==> config.mk <==
export PLATFORM = asap7
export DESIGN_NAME = disp_scheduler
export DESIGN_NICKNAME = d
export VERILOG_FILES = /design/src/rtl/disp_sched_pkg.sv /design/src/rtl/rr_arbiter.sv /design/src/rtl/disp_scheduler.sv
export SDC_FILE = /design/constraint.sdc
export NUM_CORES = 1
export LEC_CHECK = 0
export ABC_AREA = 1
export BUFFER_PORTS_ARGS = -buffer_cell BUFx4_ASAP7_75t_R
export CAP_MARGIN = 5
export CORE_ASPECT_RATIO = 0.9
export CORE_UTILIZATION = 45
export CORNER = TC
export DETAILED_ROUTE_END_ITERATION = 6
export GPL_TIMING_DRIVEN = 1
export PLACE_DENSITY = 0.68
export SLEW_MARGIN = 20
export SYNTH_ARGS = -nofsm -noshare
export SYNTH_HDL_FRONTEND = slang
export SYNTH_SLANG_ARGS = --single-unit
==> constraint.sdc <==
# times in ps, capacitances in fF
create_clock -name clk -period 260 [get_ports clk]
set_input_delay 52 -clock clk [delete_from_list [all_inputs] [get_ports clk]]
set_output_delay 52 -clock clk [all_outputs]
set_load 1 [all_outputs]
==> src/rtl/disp_sched_pkg.sv <==
// Shared types and constants for the display time-share scheduler.
package disp_sched_pkg;

    typedef enum logic [1:0] {ARB, SHOW, BLANK} state_t;

    localparam int NIBBLE_W = 4;
    localparam logic [7:0] SEG_BLANK = 8'hFF;

    // Index width for n requesters, never narrower than one bit.
    function automatic int idx_width(input int n);
        return (n > 1) ? $clog2(n) : 1;
    endfunction

endpackage

==> src/rtl/rr_arbiter.sv <==
// Round-robin priority rotate: first set request at or after ptr, with wrap.
module rr_arbiter
    import disp_sched_pkg::*;
#(
    parameter int N = 4
) (
    input  logic [N-1:0]              req,
    input  logic [idx_width(N)-1:0]   ptr,
    output logic [N-1:0]              gnt_onehot,
    output logic [idx_width(N)-1:0]   gnt_idx,
    output logic                      gnt_valid
);

    localparam int IW = idx_width(N);

    logic [IW:0]   sum;
    logic [IW-1:0] idx;

    // Walk the requests from ptr upward, wrapping at N, and keep the first hit.
    always_comb begin
        gnt_onehot = '0;
        gnt_idx    = '0;
        gnt_valid  = 1'b0;
        sum        = '0;
        idx        = '0;
        for (int i = 0; i < N; i++) begin
            sum = {1'b0, ptr} + (IW+1)'(i);
            if (sum >= (IW+1)'(N)) begin
                sum = sum - (IW+1)'(N);
            end
            idx = sum[IW-1:0];
            if (!gnt_valid && req[idx]) begin
                gnt_valid       = 1'b1;
                gnt_idx         = idx;
                gnt_onehot[idx] = 1'b1;
            end
        end
    end

endmodule

==> src/rtl/disp_scheduler.sv <==
// Time-shares the 4-bit display value path among N_REQ requesters with
// round-robin arbitration, a fixed dwell time and an optional blank gap.
module disp_scheduler
    import disp_sched_pkg::*;
#(
    parameter int N_REQ        = 4,
    parameter int DWELL_CYCLES = 50_000_000,
    parameter int BLANK_CYCLES = 5_000_000
) (
    input  logic                          clk,
    input  logic                          rst,
    input  logic [N_REQ-1:0]              req_valid,
    input  logic [NIBBLE_W*N_REQ-1:0]     req_data,
    input  logic                          hold,
    output logic [N_REQ-1:0]              req_ack,
    output logic [NIBBLE_W-1:0]           disp_value,
    output logic                          disp_en,
    output logic [idx_width(N_REQ)-1:0]   disp_owner,
    output logic                          busy
);

    localparam int OW      = idx_width(N_REQ);
    localparam int MAX_CYC = (DWELL_CYCLES > BLANK_CYCLES) ? DWELL_CYCLES : BLANK_CYCLES;
    localparam int CNT_W   = $clog2(MAX_CYC + 1);
    localparam logic [CNT_W-1:0] DWELL_LAST = CNT_W'(DWELL_CYCLES - 1);
    localparam logic [CNT_W-1:0] BLANK_LAST = (BLANK_CYCLES > 0) ? CNT_W'(BLANK_CYCLES - 1) : '0;
    localparam logic [OW-1:0]    LAST_IDX   = OW'(N_REQ - 1);

    state_t            state;
    state_t            state_next;
    logic [CNT_W-1:0]  counter;
    logic [OW-1:0]     rr_ptr;
    logic              have_value;

    logic [N_REQ-1:0]  gnt_onehot;
    logic [OW-1:0]     gnt_idx;
    logic              gnt_valid;

    logic              dwell_done;
    logic              blank_done;

    rr_arbiter #(
        .N (N_REQ)
    ) u_arb (
        .req        (req_valid),
        .ptr        (rr_ptr),
        .gnt_onehot (gnt_onehot),
        .gnt_idx    (gnt_idx),
        .gnt_valid  (gnt_valid)
    );

    assign dwell_done = !hold && (counter == DWELL_LAST);
    assign blank_done = (counter == BLANK_LAST);

    // State register.
    always_ff @(posedge clk) begin
        if (rst) begin
            state <= ARB;
        end else begin
            state <= state_next;
        end
    end

    // Next-state: grant starts a slot, dwell ends it, blank (if any) separates slots.
    always_comb begin
        state_next = state;
        case (state)
            ARB:   if (gnt_valid) state_next = SHOW;
            SHOW:  if (dwell_done) state_next = (BLANK_CYCLES == 0) ? ARB : BLANK;
            BLANK: if (blank_done) state_next = ARB;
            default: state_next = ARB;
        endcase
    end

    // Grant capture, phase counter and round-robin pointer.
    always_ff @(posedge clk) begin
        if (rst) begin
            counter    <= '0;
            rr_ptr     <= '0;
            disp_value <= '0;
            disp_owner <= '0;
            req_ack    <= '0;
            have_value <= 1'b0;
        end else begin
            req_ack <= '0;
            case (state)
                ARB: begin
                    counter <= '0;
                    if (gnt_valid) begin
                        disp_value <= req_data[{gnt_idx, 2'b00} +: NIBBLE_W];
                        disp_owner <= gnt_idx;
                        req_ack    <= gnt_onehot;
                        rr_ptr     <= (gnt_idx == LAST_IDX) ? '0 : gnt_idx + OW'(1);
                        have_value <= 1'b1;
                    end
                end
                SHOW: begin
                    if (!hold) begin
                        counter <= dwell_done ? '0 : counter + CNT_W'(1);
                    end
                end
                BLANK: begin
                    counter <= blank_done ? '0 : counter + CNT_W'(1);
                end
                default: counter <= '0;
            endcase
        end
    end

    // Display enable and busy follow the phase; idle keeps the last value visible.
    always_comb begin
        disp_en = 1'b0;
        busy    = 1'b0;
        case (state)
            ARB:   disp_en = have_value;
            SHOW:  begin disp_en = 1'b1; busy = 1'b1; end
            BLANK: begin disp_en = 1'b0; busy = 1'b1; end
            default: begin disp_en = 1'b0; busy = 1'b0; end
        endcase
    end

endmodule
* Word-level counts from Yosys, hierarchy flattened
Cells that the tools add are included.
** Cells by class
- Bitwise logic cells :: 5
- $lt $le $gt $ge :: 12
- Eq/ne operators :: 9
- Shift-type cells :: 1
- Reduce and logical (&&, ||, !) cells :: 17
- Add/sub/neg operators :: 9
- Mux-type cells :: 43
** Operators by type and width (count)
- $mux W26 :: 3
- $pmux W26 S2 :: 1
- $add A26 B1 Y26 const B :: 1
- $eq A26 B23 Y1 const B :: 1
- $eq A26 B26 Y1 const B :: 1
- $mux W2 :: 12
- $mux W4 :: 4
- $shiftx A16 B5 Y4 :: 1
- $mux W1 :: 13
- $lt A2 B3 Y1 const B :: 4
- $or A4 B4 Y4 :: 3
- $ge A3 B3 Y1 const B :: 3
- $bmux W1 S2 :: 4
- $demux W1 S2 :: 4
- $ge A2 B1 Y1 const B :: 4
- $logic_and A1 B1 Y1 :: 8
- $ne A2 B2 Y1 const B :: 4
- $sub A2 B1 Y2 const B :: 4
- $add A2 B2 Y3 const B :: 2
- $pmux W2 S3 :: 1
- $eq A2 B2 Y1 const B :: 2
- $logic_not A1 Y1 :: 4
- $add A2 B1 Y3 const B :: 1
- $ge A2 B3 Y1 const B :: 1
- 9 further kinds :: 10
** Word-level totals
- Logic and storage cells :: 103
- Register bits :: 41
- Output and inout port bits :: 12

* Logic depth before layout (Yosys ltp)
Gate-level depths: netlist of the first run.
- Depth in word-level cells :: 16
- Depth in mapped cells :: 13

* By module
A second synthesis of the first run with hierarchy kept.
** Unflattened totals
- Cells, all modules :: 366
- Area total of the unflattened synthesis :: 43.259 sq um
** Modules (own cells, without submodules)
- disp_scheduler :: times used 1, cells an instance 286, area an instance 34.715 sq um
- rr_arbiter :: times used 1, cells an instance 80, area an instance 8.544 sq um

* Worst setup path after synthesis of the first run
Ideal clock, no wire load.
- Kind :: register -> register
- Start point :: register rr_ptr[0]
- End point :: register rr_ptr[0]
- Clock period less this slack :: 302.9 ps
- Library setup time :: 20.1 ps
- Buffers on the path :: 1
- Data required time :: 239.9 ps
- Arrival time :: 282.7 ps
- Stages on the path, launching flop included :: 12
- Setup slack :: -42.9 ps
- Cell sequence :: DFFHQNx1 > BUFx12f > NOR2x1 > NOR2x1 > NAND2x1 > NAND2x1 > INVx2 > NOR2x1 > OAI21x1 > NOR2x1 > INVx1 > OA211x2
** On the way
- Word-level cells in the longest chain between the ends :: 16
** Ends and longest elaborated chain
- start, declared :: RTL line disp_scheduler.sv:32 : logic [OW-1:0] rr_ptr;
- start signal, assigned :: RTL line disp_scheduler.sv:93 : rr_ptr <= (gnt_idx == LAST_IDX) ? '0 : gnt_idx + OW'(1);
- parallel branches: the longest is 16 deep, another holds $add A2 B1 Y3
Several ways; the timed one is not identified. The select of a mux whose other input is x is not followed.
A chain may end at the register's enable or synchronous reset.

* Worst setup path after layout of the first run
Same ends and word-level chain as after synthesis.

==> results.tsv, run 1 <==
metric	value	unit
status	finished, violations left	
violations	setup timing	
relSlewSlack	73.5	%
synth_top_area_share	29.6	%
clkTransAtPathRegs	40	ps
crit_type	reg -> reg	
timing.final.ws_setup	-60.1	ps
cts_buffer_depth	2	
crit_cells	11	
layout-drive-gt1-share	41.8	%
yosysTopAreaCell	DFFHQNx1	
cts_made_buffers	5	
cts-htree-levels	2	
start_util	47.0	%
final_cell_mix	BUFx3 (61), NOR2x1 (54), INVx1 (43)	
grt_pass1_vias	2903	
cp-end-kind	register	
synth_area	40.4	um^2
timing.critical_path.mode_cell	NOR2x1	
cp_max_fo	8	
ys_async_sr_fraction	0	%
synthTopCellsByArea	DFFHQNx1 (30%), NOR2x1 (13%), NAND2x1 (8.2%)	
drt-initial-drc-count	57	
core	85.8	um^2
n_antenna_cell	0	
num_rows	32	
cp.required	308	ps
wirelength	759	um
min_path_type	in -> reg	
finalMaxSlewViolations	0	
path_cells	BUFx6f > BUFx3 > NAND2x2 > NAND2x2 > NOR2x1 > OAI21x1 > NOR2x1 > OAI21x1 > NOR2x1 > INVx1 > OA211x2	
io_pins	35	
max-cap-violations	0	
grt_use_total	7.04	%
fmax	3120	MHz
hpwl	588	um
synth_seq_cells	41	
cp_slowest_stage_delay	64	ps
worstHoldStart	rst	
r2r_start	rr_ptr[0]	
finalHoldViolCount	0	
cts_tree	done	
synth.avg_cell_area	0.119	um^2
fp.dieW	12.0	um
drc	0	
reg2reg_depth	11	
overflow	0	
syn_inst	339	
route.m4.wl	55	um
die_area	132	um^2
p_leak	52.7	nW
syn2layout_area_growth	32.3	%
final_cells	509	
slowest_stage	DFFHQNx1	
wire_per_inst	1.49	um
grt_pass1_wl	1.26	mm
min_path_cells	2	
synth_nets	362	
hold_slack	14.1	ps
synth.yosys.seq_area_share	29.6	%
period_share	123	%
finalNetCount	467	
setup_viol	41	
cts.sinks	41	
die-height	11.0	um
grt_max_degree	16	
cts_root_buf	BUFx2	
ys.flop_type	DFFHQNx1	
clock_skew	6.72	ps
io_buffer_count	34	
yosys_warnings	1	
p_per_area	20000	nW/um^2
place.gp.congestion	0.555	
synth.distinct_cells	34	
ir_worst_vdd	6.25	mV
wl_m2	327	um
grt_setup_unrepaired	true	
num_vias	3033	
clk_latency	57	ps
critPathLaunch	rr_ptr[0]	
cp_top_family	compound AO/OA/AOI/OAI gates	
ant_nets	0	
m3_length	355	um
startpoint_type	register	
fin_crit	320	ps
place_inst	482	
first_pass_iters	3	
arrival	368	ps
crit_buf_inv	3	
via_per_inst	5.96	
worst_pin_slew	84.7	ps
final_common_cell	BUFx3	
[area by class of cell]
cell class                 count  area, um^2
inverter                      50        2.41
tap                           64        1.87
multi-input combinational    240        25.5
timing repair buffer         106        10.4
clock buffer                   8        1.21
fill                         474        32.4
sequential                    41        12.0
[repair_timing]
| action | 4_1_cts | 5_1_grt |
|---|---|---|
| pin swaps | 5 | 16 |
| gates resized for setup | 6 | 13 |
| setup buffers | 5 | 12 |
| endpoints found under the setup margin | 21 | 39 |
| cloned | 0 | 2 |
| hold endpoints to repair | 0 | 0 |
| hold buffers | 0 | 0 |
[final timing paths]
| path | end | slack [ps] |
|---|---|---|
| hold reg to reg | disp_value[2] | 65 |
| hold / removal | req_ack[0] | 14 |
| setup reg to reg | rr_ptr[0] | -60 |
| setup / recovery | rr_ptr[0] | -60 |
[where the power goes]
group / internal, mW / leakage (nW) / switching [mW]
clock network: 0.0897 / 1.67 / 0.0653
registers: 0.236 / 9.07 / 0.0154
logic: 0.304 / 41.9 / 0.361
total: 0.629 / 52.7 / 0.441
[cell usage after synthesis, types with 6 or more instances]
cell type and number:
XOR2x2 11, AND3x1 11, AOI21x1 22, AND4x1 8, AND2x2 13, INVx1 47
OAI21x1 16, DFFHQNx1 41, NOR2x1 60, NAND2x1 38, OA21x2 9, NAND2x2 7
OR3x1 6, AO21x1 12
[sequential cells by signal (all words and copies together), names as in the netlist]
name / count
req_ack: 4
rr_ptr: 2
have_value: 1
disp_value: 4
counter: 26
disp_owner: 2
state: 2
[through the flow]
step / instance area (um^2) / setup TNS, ps / util [%] / power (mW) / setup slack [ps]
after global placement: 49.9 / -587 / 58.1 / 0.871 / -52.9
after global routing: 53.4 / -1214 / 62.2 / 1.11 / -74.4
final: 53.4 / -827 / 62.2 / 1.07 / -60.1
after floorplan: 40.8 / -662 / - / 0.738 / -41.8
after detailed placement: 49.9 / -610 / 58.1 / 0.875 / -55.1
after CTS: 51.7 / -662 / 60.2 / 1.04 / -59.7
[cell families (layout without fill, tap and decap cells)]
group | after synthesis | after routing | synth area share (%)
buf+inv | 58 | 164 | 8.60
xor+xnor | 15 | 15 | 5.99
compound gates | 64 | 64 | 17.6
flops | 41 | 41 | 29.6
simple gates | 161 | 161 | 38.2
[metal layers]
| layer | part of all wire [%] | global-route usage (%) | vias to the layer above |
|---|---|---|---|
| M1 | - | - | 1286 |
| M2 | 43 | 17.2 | 1604 |
| M3 | 47 | 13.3 | 121 |
| M4 | 7.2 | 2.17 | 22 |
| M5 | 2.6 | 1.65 | 0 |
| M6 | 0 | 0 | 0 |
| M7 | 0 | 0 | - |
No activity file was read; power rests on OpenSTA's default activity.
==> inputs of run 2 (changes only) <==
- PLACE_DENSITY: 0.68 -> 0.66
- clock period: 260 -> 301 ps (I/O delays scaled with it)
==> results.tsv, run 2 (same netlist as run 1, synthesis figures left out) <==
metric	value	unit
status	finished, violations left	
violations	setup timing	
wire_per_inst	1.45	um
cts.sinks	41	
start_util	47.0	%
route.m4.wl	36	um
crit_buf_inv	2	
layout-drive-gt1-share	35.1	%
num_vias	2790	
cts-htree-levels	2	
grt_max_degree	25	
relSlewSlack	73.6	%
crit_type	reg -> reg	
largest-register	counter	
cts_root_buf	BUFx2	
clock_skew	5.02	ps
final_common_cell	NOR2x1	
p_per_area	18700	nW/um^2
period_share	106	%
arrival	362	ps
timing.critical_path.mode_cell	AOI21x1	
hold_slack	21.2	ps
fin_crit	318	ps
setup_viol	9	
worst_pin_slew	84.6	ps
startpoint_type	register	
p_total	0.929	mW
cp-end-kind	register	
largest_register_ffs	26	
io_pins	35	
wirelength	684	um
hold_buffers	0	
cp_max_fo	10	
m3_length	346	um
fmax	3140	MHz
grt_setup_unrepaired	true	
core	85.8	um^2
syn2layout_area_growth	23.1	%
overflow	0	
grt_pass1_vias	2734	
n_antenna_cell	0	
cts_made_buffers	5	
reg_top3	counter (26), disp_value (4), req_ack (4)	
timing.final.ws_setup	-17.4	ps
finalMaxSlewViolations	0	
cts_tree	done	
grt_use_total	6.60	%
place.gp.congestion	0.519	
first_pass_iters	3	
path_cells	BUFx6f > XOR2x1 > OAI21x1 > AOI21x1 > NOR2x1 > AOI21x1 > BUFx6f > AND3x1 > NOR2x1 > AOI21x1	
num_rows	32	
cp_slowest_stage_delay	65	ps
drt-initial-drc-count	56	
final_cell_mix	NOR2x1 (57), INVx1 (45), DFFHQNx1 (41)	
clk_latency	56	ps
via_per_inst	5.92	
die-height	11.0	um
cp_top_family	compound AO/OA/AOI/OAI gates	
cp.required	344	ps
clkTransAtPathRegs	40	ps
cts_buffer_depth	2	
io_buffer_count	34	
die_area	132	um^2
p_leak	44.3	nW
wl_m2	272	um
hpwl	533	um
max-cap-violations	0	
drc	0	
grt_pass1_wl	1.17	mm
min_path_type	in -> reg	
finalNetCount	429	
slowest_stage	DFFHQNx1	
finalHoldViolCount	0	
fp.dieW	12.0	um
ir_worst_vdd	8.15	mV
ant_nets	0	
## run 2: layout make-up
class / instances / area, um^2
Clock buffer: 8 / 1.21
Fill cell: 443 / 36.1
Inverter: 50 / 2.36
Multi-Input combinational cell: 240 / 25.4
Sequential cell: 41 / 12.0
Tap cell: 64 / 1.87
Timing Repair Buffer: 68 / 6.97
## run 2: layer usage
layer / vias up / track usage, % / share of wire, %
M1: 1210 / - / -
M6: 0 / 0 / 0
M7: - / 0 / 0
M2: 1464 / 14.5 / 40
M4: 29 / 1.66 / 5.3
M3: 87 / 13.8 / 51
M5: 0 / 1.97 / 4.1
## run 2: what timing repair did
item | in CTS | in global routing
resized for setup | 12 | 7
setup endpoints to repair | 13 | 14
setup buffers | 3 | 2
cloned | 1 | 0
pin swaps | 14 | 11
## run 2: final timing paths
kind,depth (start not counted),startpoint,endpoint,slack (ps)
hold reg to reg,2,disp_value[3],disp_value[3],65
setup reg to reg,10,rr_ptr[0],disp_value[0],-17
hold / removal,2,rst,req_ack[0],21
setup / recovery,10,rr_ptr[0],disp_value[0],-17
## run 2: where the power goes
group	switching [mW]	total (mW)	internal, mW
Combinational	0.311	0.577	0.266
Sequential	0.0136	0.217	0.204
Clock	0.0569	0.134	0.0775
Total	0.382	0.929	0.547
## run 2: worst reg2reg max path, delay by kind of cell (launching register included)
kind	cells	stage delay [ps]
AO/OA/AOI/OAI	4	87
XOR/XNOR	1	39
flip-flops	1	65
buffers and inverters	2	51
AND/OR/NAND/NOR	3	64
## run 2: through the flow
step / utilization, % / area [um^2] / TNS, ps / setup WS, ps / std cells
after floorplan: - / 40.3 / -1.50 / -1.46 / 339
after global placement: 55.0 / 47.2 / -140 / -20.5 / 457
after detailed placement: 55.0 / 47.2 / -154 / -22.0 / 457
after CTS: 57.3 / 49.2 / -102 / -16.9 / 469
after global routing: 57.9 / 49.7 / -221 / -28.3 / 471
final: 57.9 / 49.7 / -97.0 / -17.4 / 471
==> inputs of run 3 (changes only) <==
- SKIP_LAST_GASP: unset -> 1
==> results.tsv, run 3 (same netlist as run 1, synthesis figures left out) <==
metric	value	unit
status	finished, violations left	
violations	setup timing	
crit_buf_inv	2	
largest_register_ffs	26	
cts-htree-levels	2	
cts_root_buf	BUFx2	
start_util	47.0	%
grt_max_degree	25	
cts.sinks	41	
fmax	3140	MHz
finalNetCount	428	
fp.dieW	12.0	um
timing.final.ws_setup	-17.5	ps
largest-register	counter	
num_rows	32	
cp_slowest_stage_delay	65	ps
syn2layout_area_growth	22.4	%
fin_crit	318	ps
period_share	106	%
startpoint_type	register	
p_per_area	18600	nW/um^2
rr_endpoint	disp_value[0]	
die-height	11.0	um
n_antenna_cell	0	
reg_top3	counter (26), disp_value (4), req_ack (4)	
setup_viol	8	
wirelength	681	um
r2r_start	rr_ptr[0]	
cts_buffer_depth	2	
drt-initial-drc-count	41	
grt_setup_unrepaired	true	
grt_pass1_vias	2729	
path_cells	BUFx6f > XOR2x1 > OAI21x1 > AOI21x1 > NOR2x1 > AOI21x1 > BUFx6f > AND3x1 > NOR2x1 > AOI21x1	
grt_pass1_wl	1.17	mm
worst_pin_slew	83.8	ps
crit_type	reg -> reg	
overflow	0	
fill_cells	442	
r2r_slack	-17	ps
clkTransAtPathRegs	40	ps
cp_top_family	compound AO/OA/AOI/OAI gates	
num_vias	2781	
grt_use_total	6.58	%
crit_end	disp_value[0]	
cp_max_fo	10	
place.gp.congestion	0.519	
die_area	132	um^2
final_common_cell	NOR2x1	
wire_per_inst	1.45	um
hpwl	533	um
layout-drive-gt1-share	34.5	%
critPathLaunch	rr_ptr[0]	
cts_tree	done	
finalHoldViolCount	0	
p_leak	43.9	nW
p_total	0.918	mW
clk_latency	56	ps
io_buffer_count	34	
ant_nets	0	
max-cap-violations	0	
core	85.8	um^2
crit_cells	10	
hold_buffers	0	
io_pins	35	
place_worst_setup_slack	-22.0	ps
arrival	362	ps
reg2reg_depth	10	
first_pass_iters	2	
cp-end-kind	register	
multiInputGateArea	25.2	um^2
clock_skew	4.94	ps
relSlewSlack	73.8	%
cp.required	345	ps
final_cell_mix	NOR2x1 (58), INVx1 (45), DFFHQNx1 (41)	
drc	0	
ir_worst_vdd	8.12	mV
cts_made_buffers	5	
slowest_stage	DFFHQNx1	
regArea	12.0	um^2
min_path_type	in -> reg	
finalCoreUtilization	57.6	%
via_per_inst	5.92	
timing.critical_path.mode_cell	AOI21x1	
finalMaxSlewViolations	0	
==> run 3: changes by cell type in the layout (fill, tap and decap cells not counted), sizes merged <==
| cell | delta |
|---|---|
| BUF | -1 |
==> run 3: per-stage QoR <==
| stage | cell area (um^2) | hold slack, ps | TNS [ps] | instances |
|---|---|---|---|---|
| after floorplan | 40.3 | 56.7 | -1.50 | 339 |
| after global placement | 47.2 | 66.3 | -140 | 457 |
| after detailed placement | 47.2 | 66.8 | -154 | 457 |
| after CTS | 49.1 | 22.1 | -103 | 469 |
| after global routing | 49.4 | 20.7 | -218 | 470 |
| final | 49.4 | 21.1 | -94.2 | 470 |
==> run 3: routing by layer <==
layer	vias up	wire length, um	global-route usage, %
M1	1209	-	-
M2	1454	271	14.5
M3	91	344	13.7
M4	27	38	1.66
M5	0	27	1.97
M6	0	0	0
M7	-	0	0
==> run 3: worst min-delay path by stage <==
stage,startpoint,endpoint,slack [ps],cells after the start
detailed placement,disp_value[2],disp_value[2],67,2
global route,rst,req_ack[0],21,2
finish,rst,req_ack[0],21,2
CTS,rst,req_ack[0],22,2
floorplan,rst,req_ack[0],57,1
global placement,disp_value[3],disp_value[3],66,2
==> run 3: cell type report <==
type                    instances  share of cell area, %
clock buffers                   8                   2.45
inverters                      50                   4.78
multi-input cells             240                   50.9
flip-flops and latches         41                   24.2
well taps                      64                   3.78
repair buffers                 67                   13.9
==> run 3: timing repair <==
| action | CTS | global route |
|---|---|---|
| cloned | 1 | 0 |
| setup buffers | 3 | 1 |
| endpoints found under the hold margin | 0 | 0 |
| pin swaps | 13 | 9 |
| endpoints found under the setup margin | 13 | 14 |
| resized for setup | 11 | 4 |
==> run 3: report_power, final <==
group / total [mW] / switching (mW) / internal (mW) / leakage [nW]
clock network: 0.134 / 0.0570 / 0.0775 / 1.67
logic: 0.566 / 0.306 / 0.260 / 33.1
registers: 0.217 / 0.0135 / 0.204 / 9.07
==> run 3: worst reg2reg max path: stages, from the launching register on <==
cell and delay, ps:
DFFHQNx1 65, BUFx6f 27, XOR2x1 40, OAI21x1 28, AOI21x1 29, NOR2x1 19
AOI21x1 18, BUFx6f 24, AND3x1 30, NOR2x1 14, AOI21x1 12
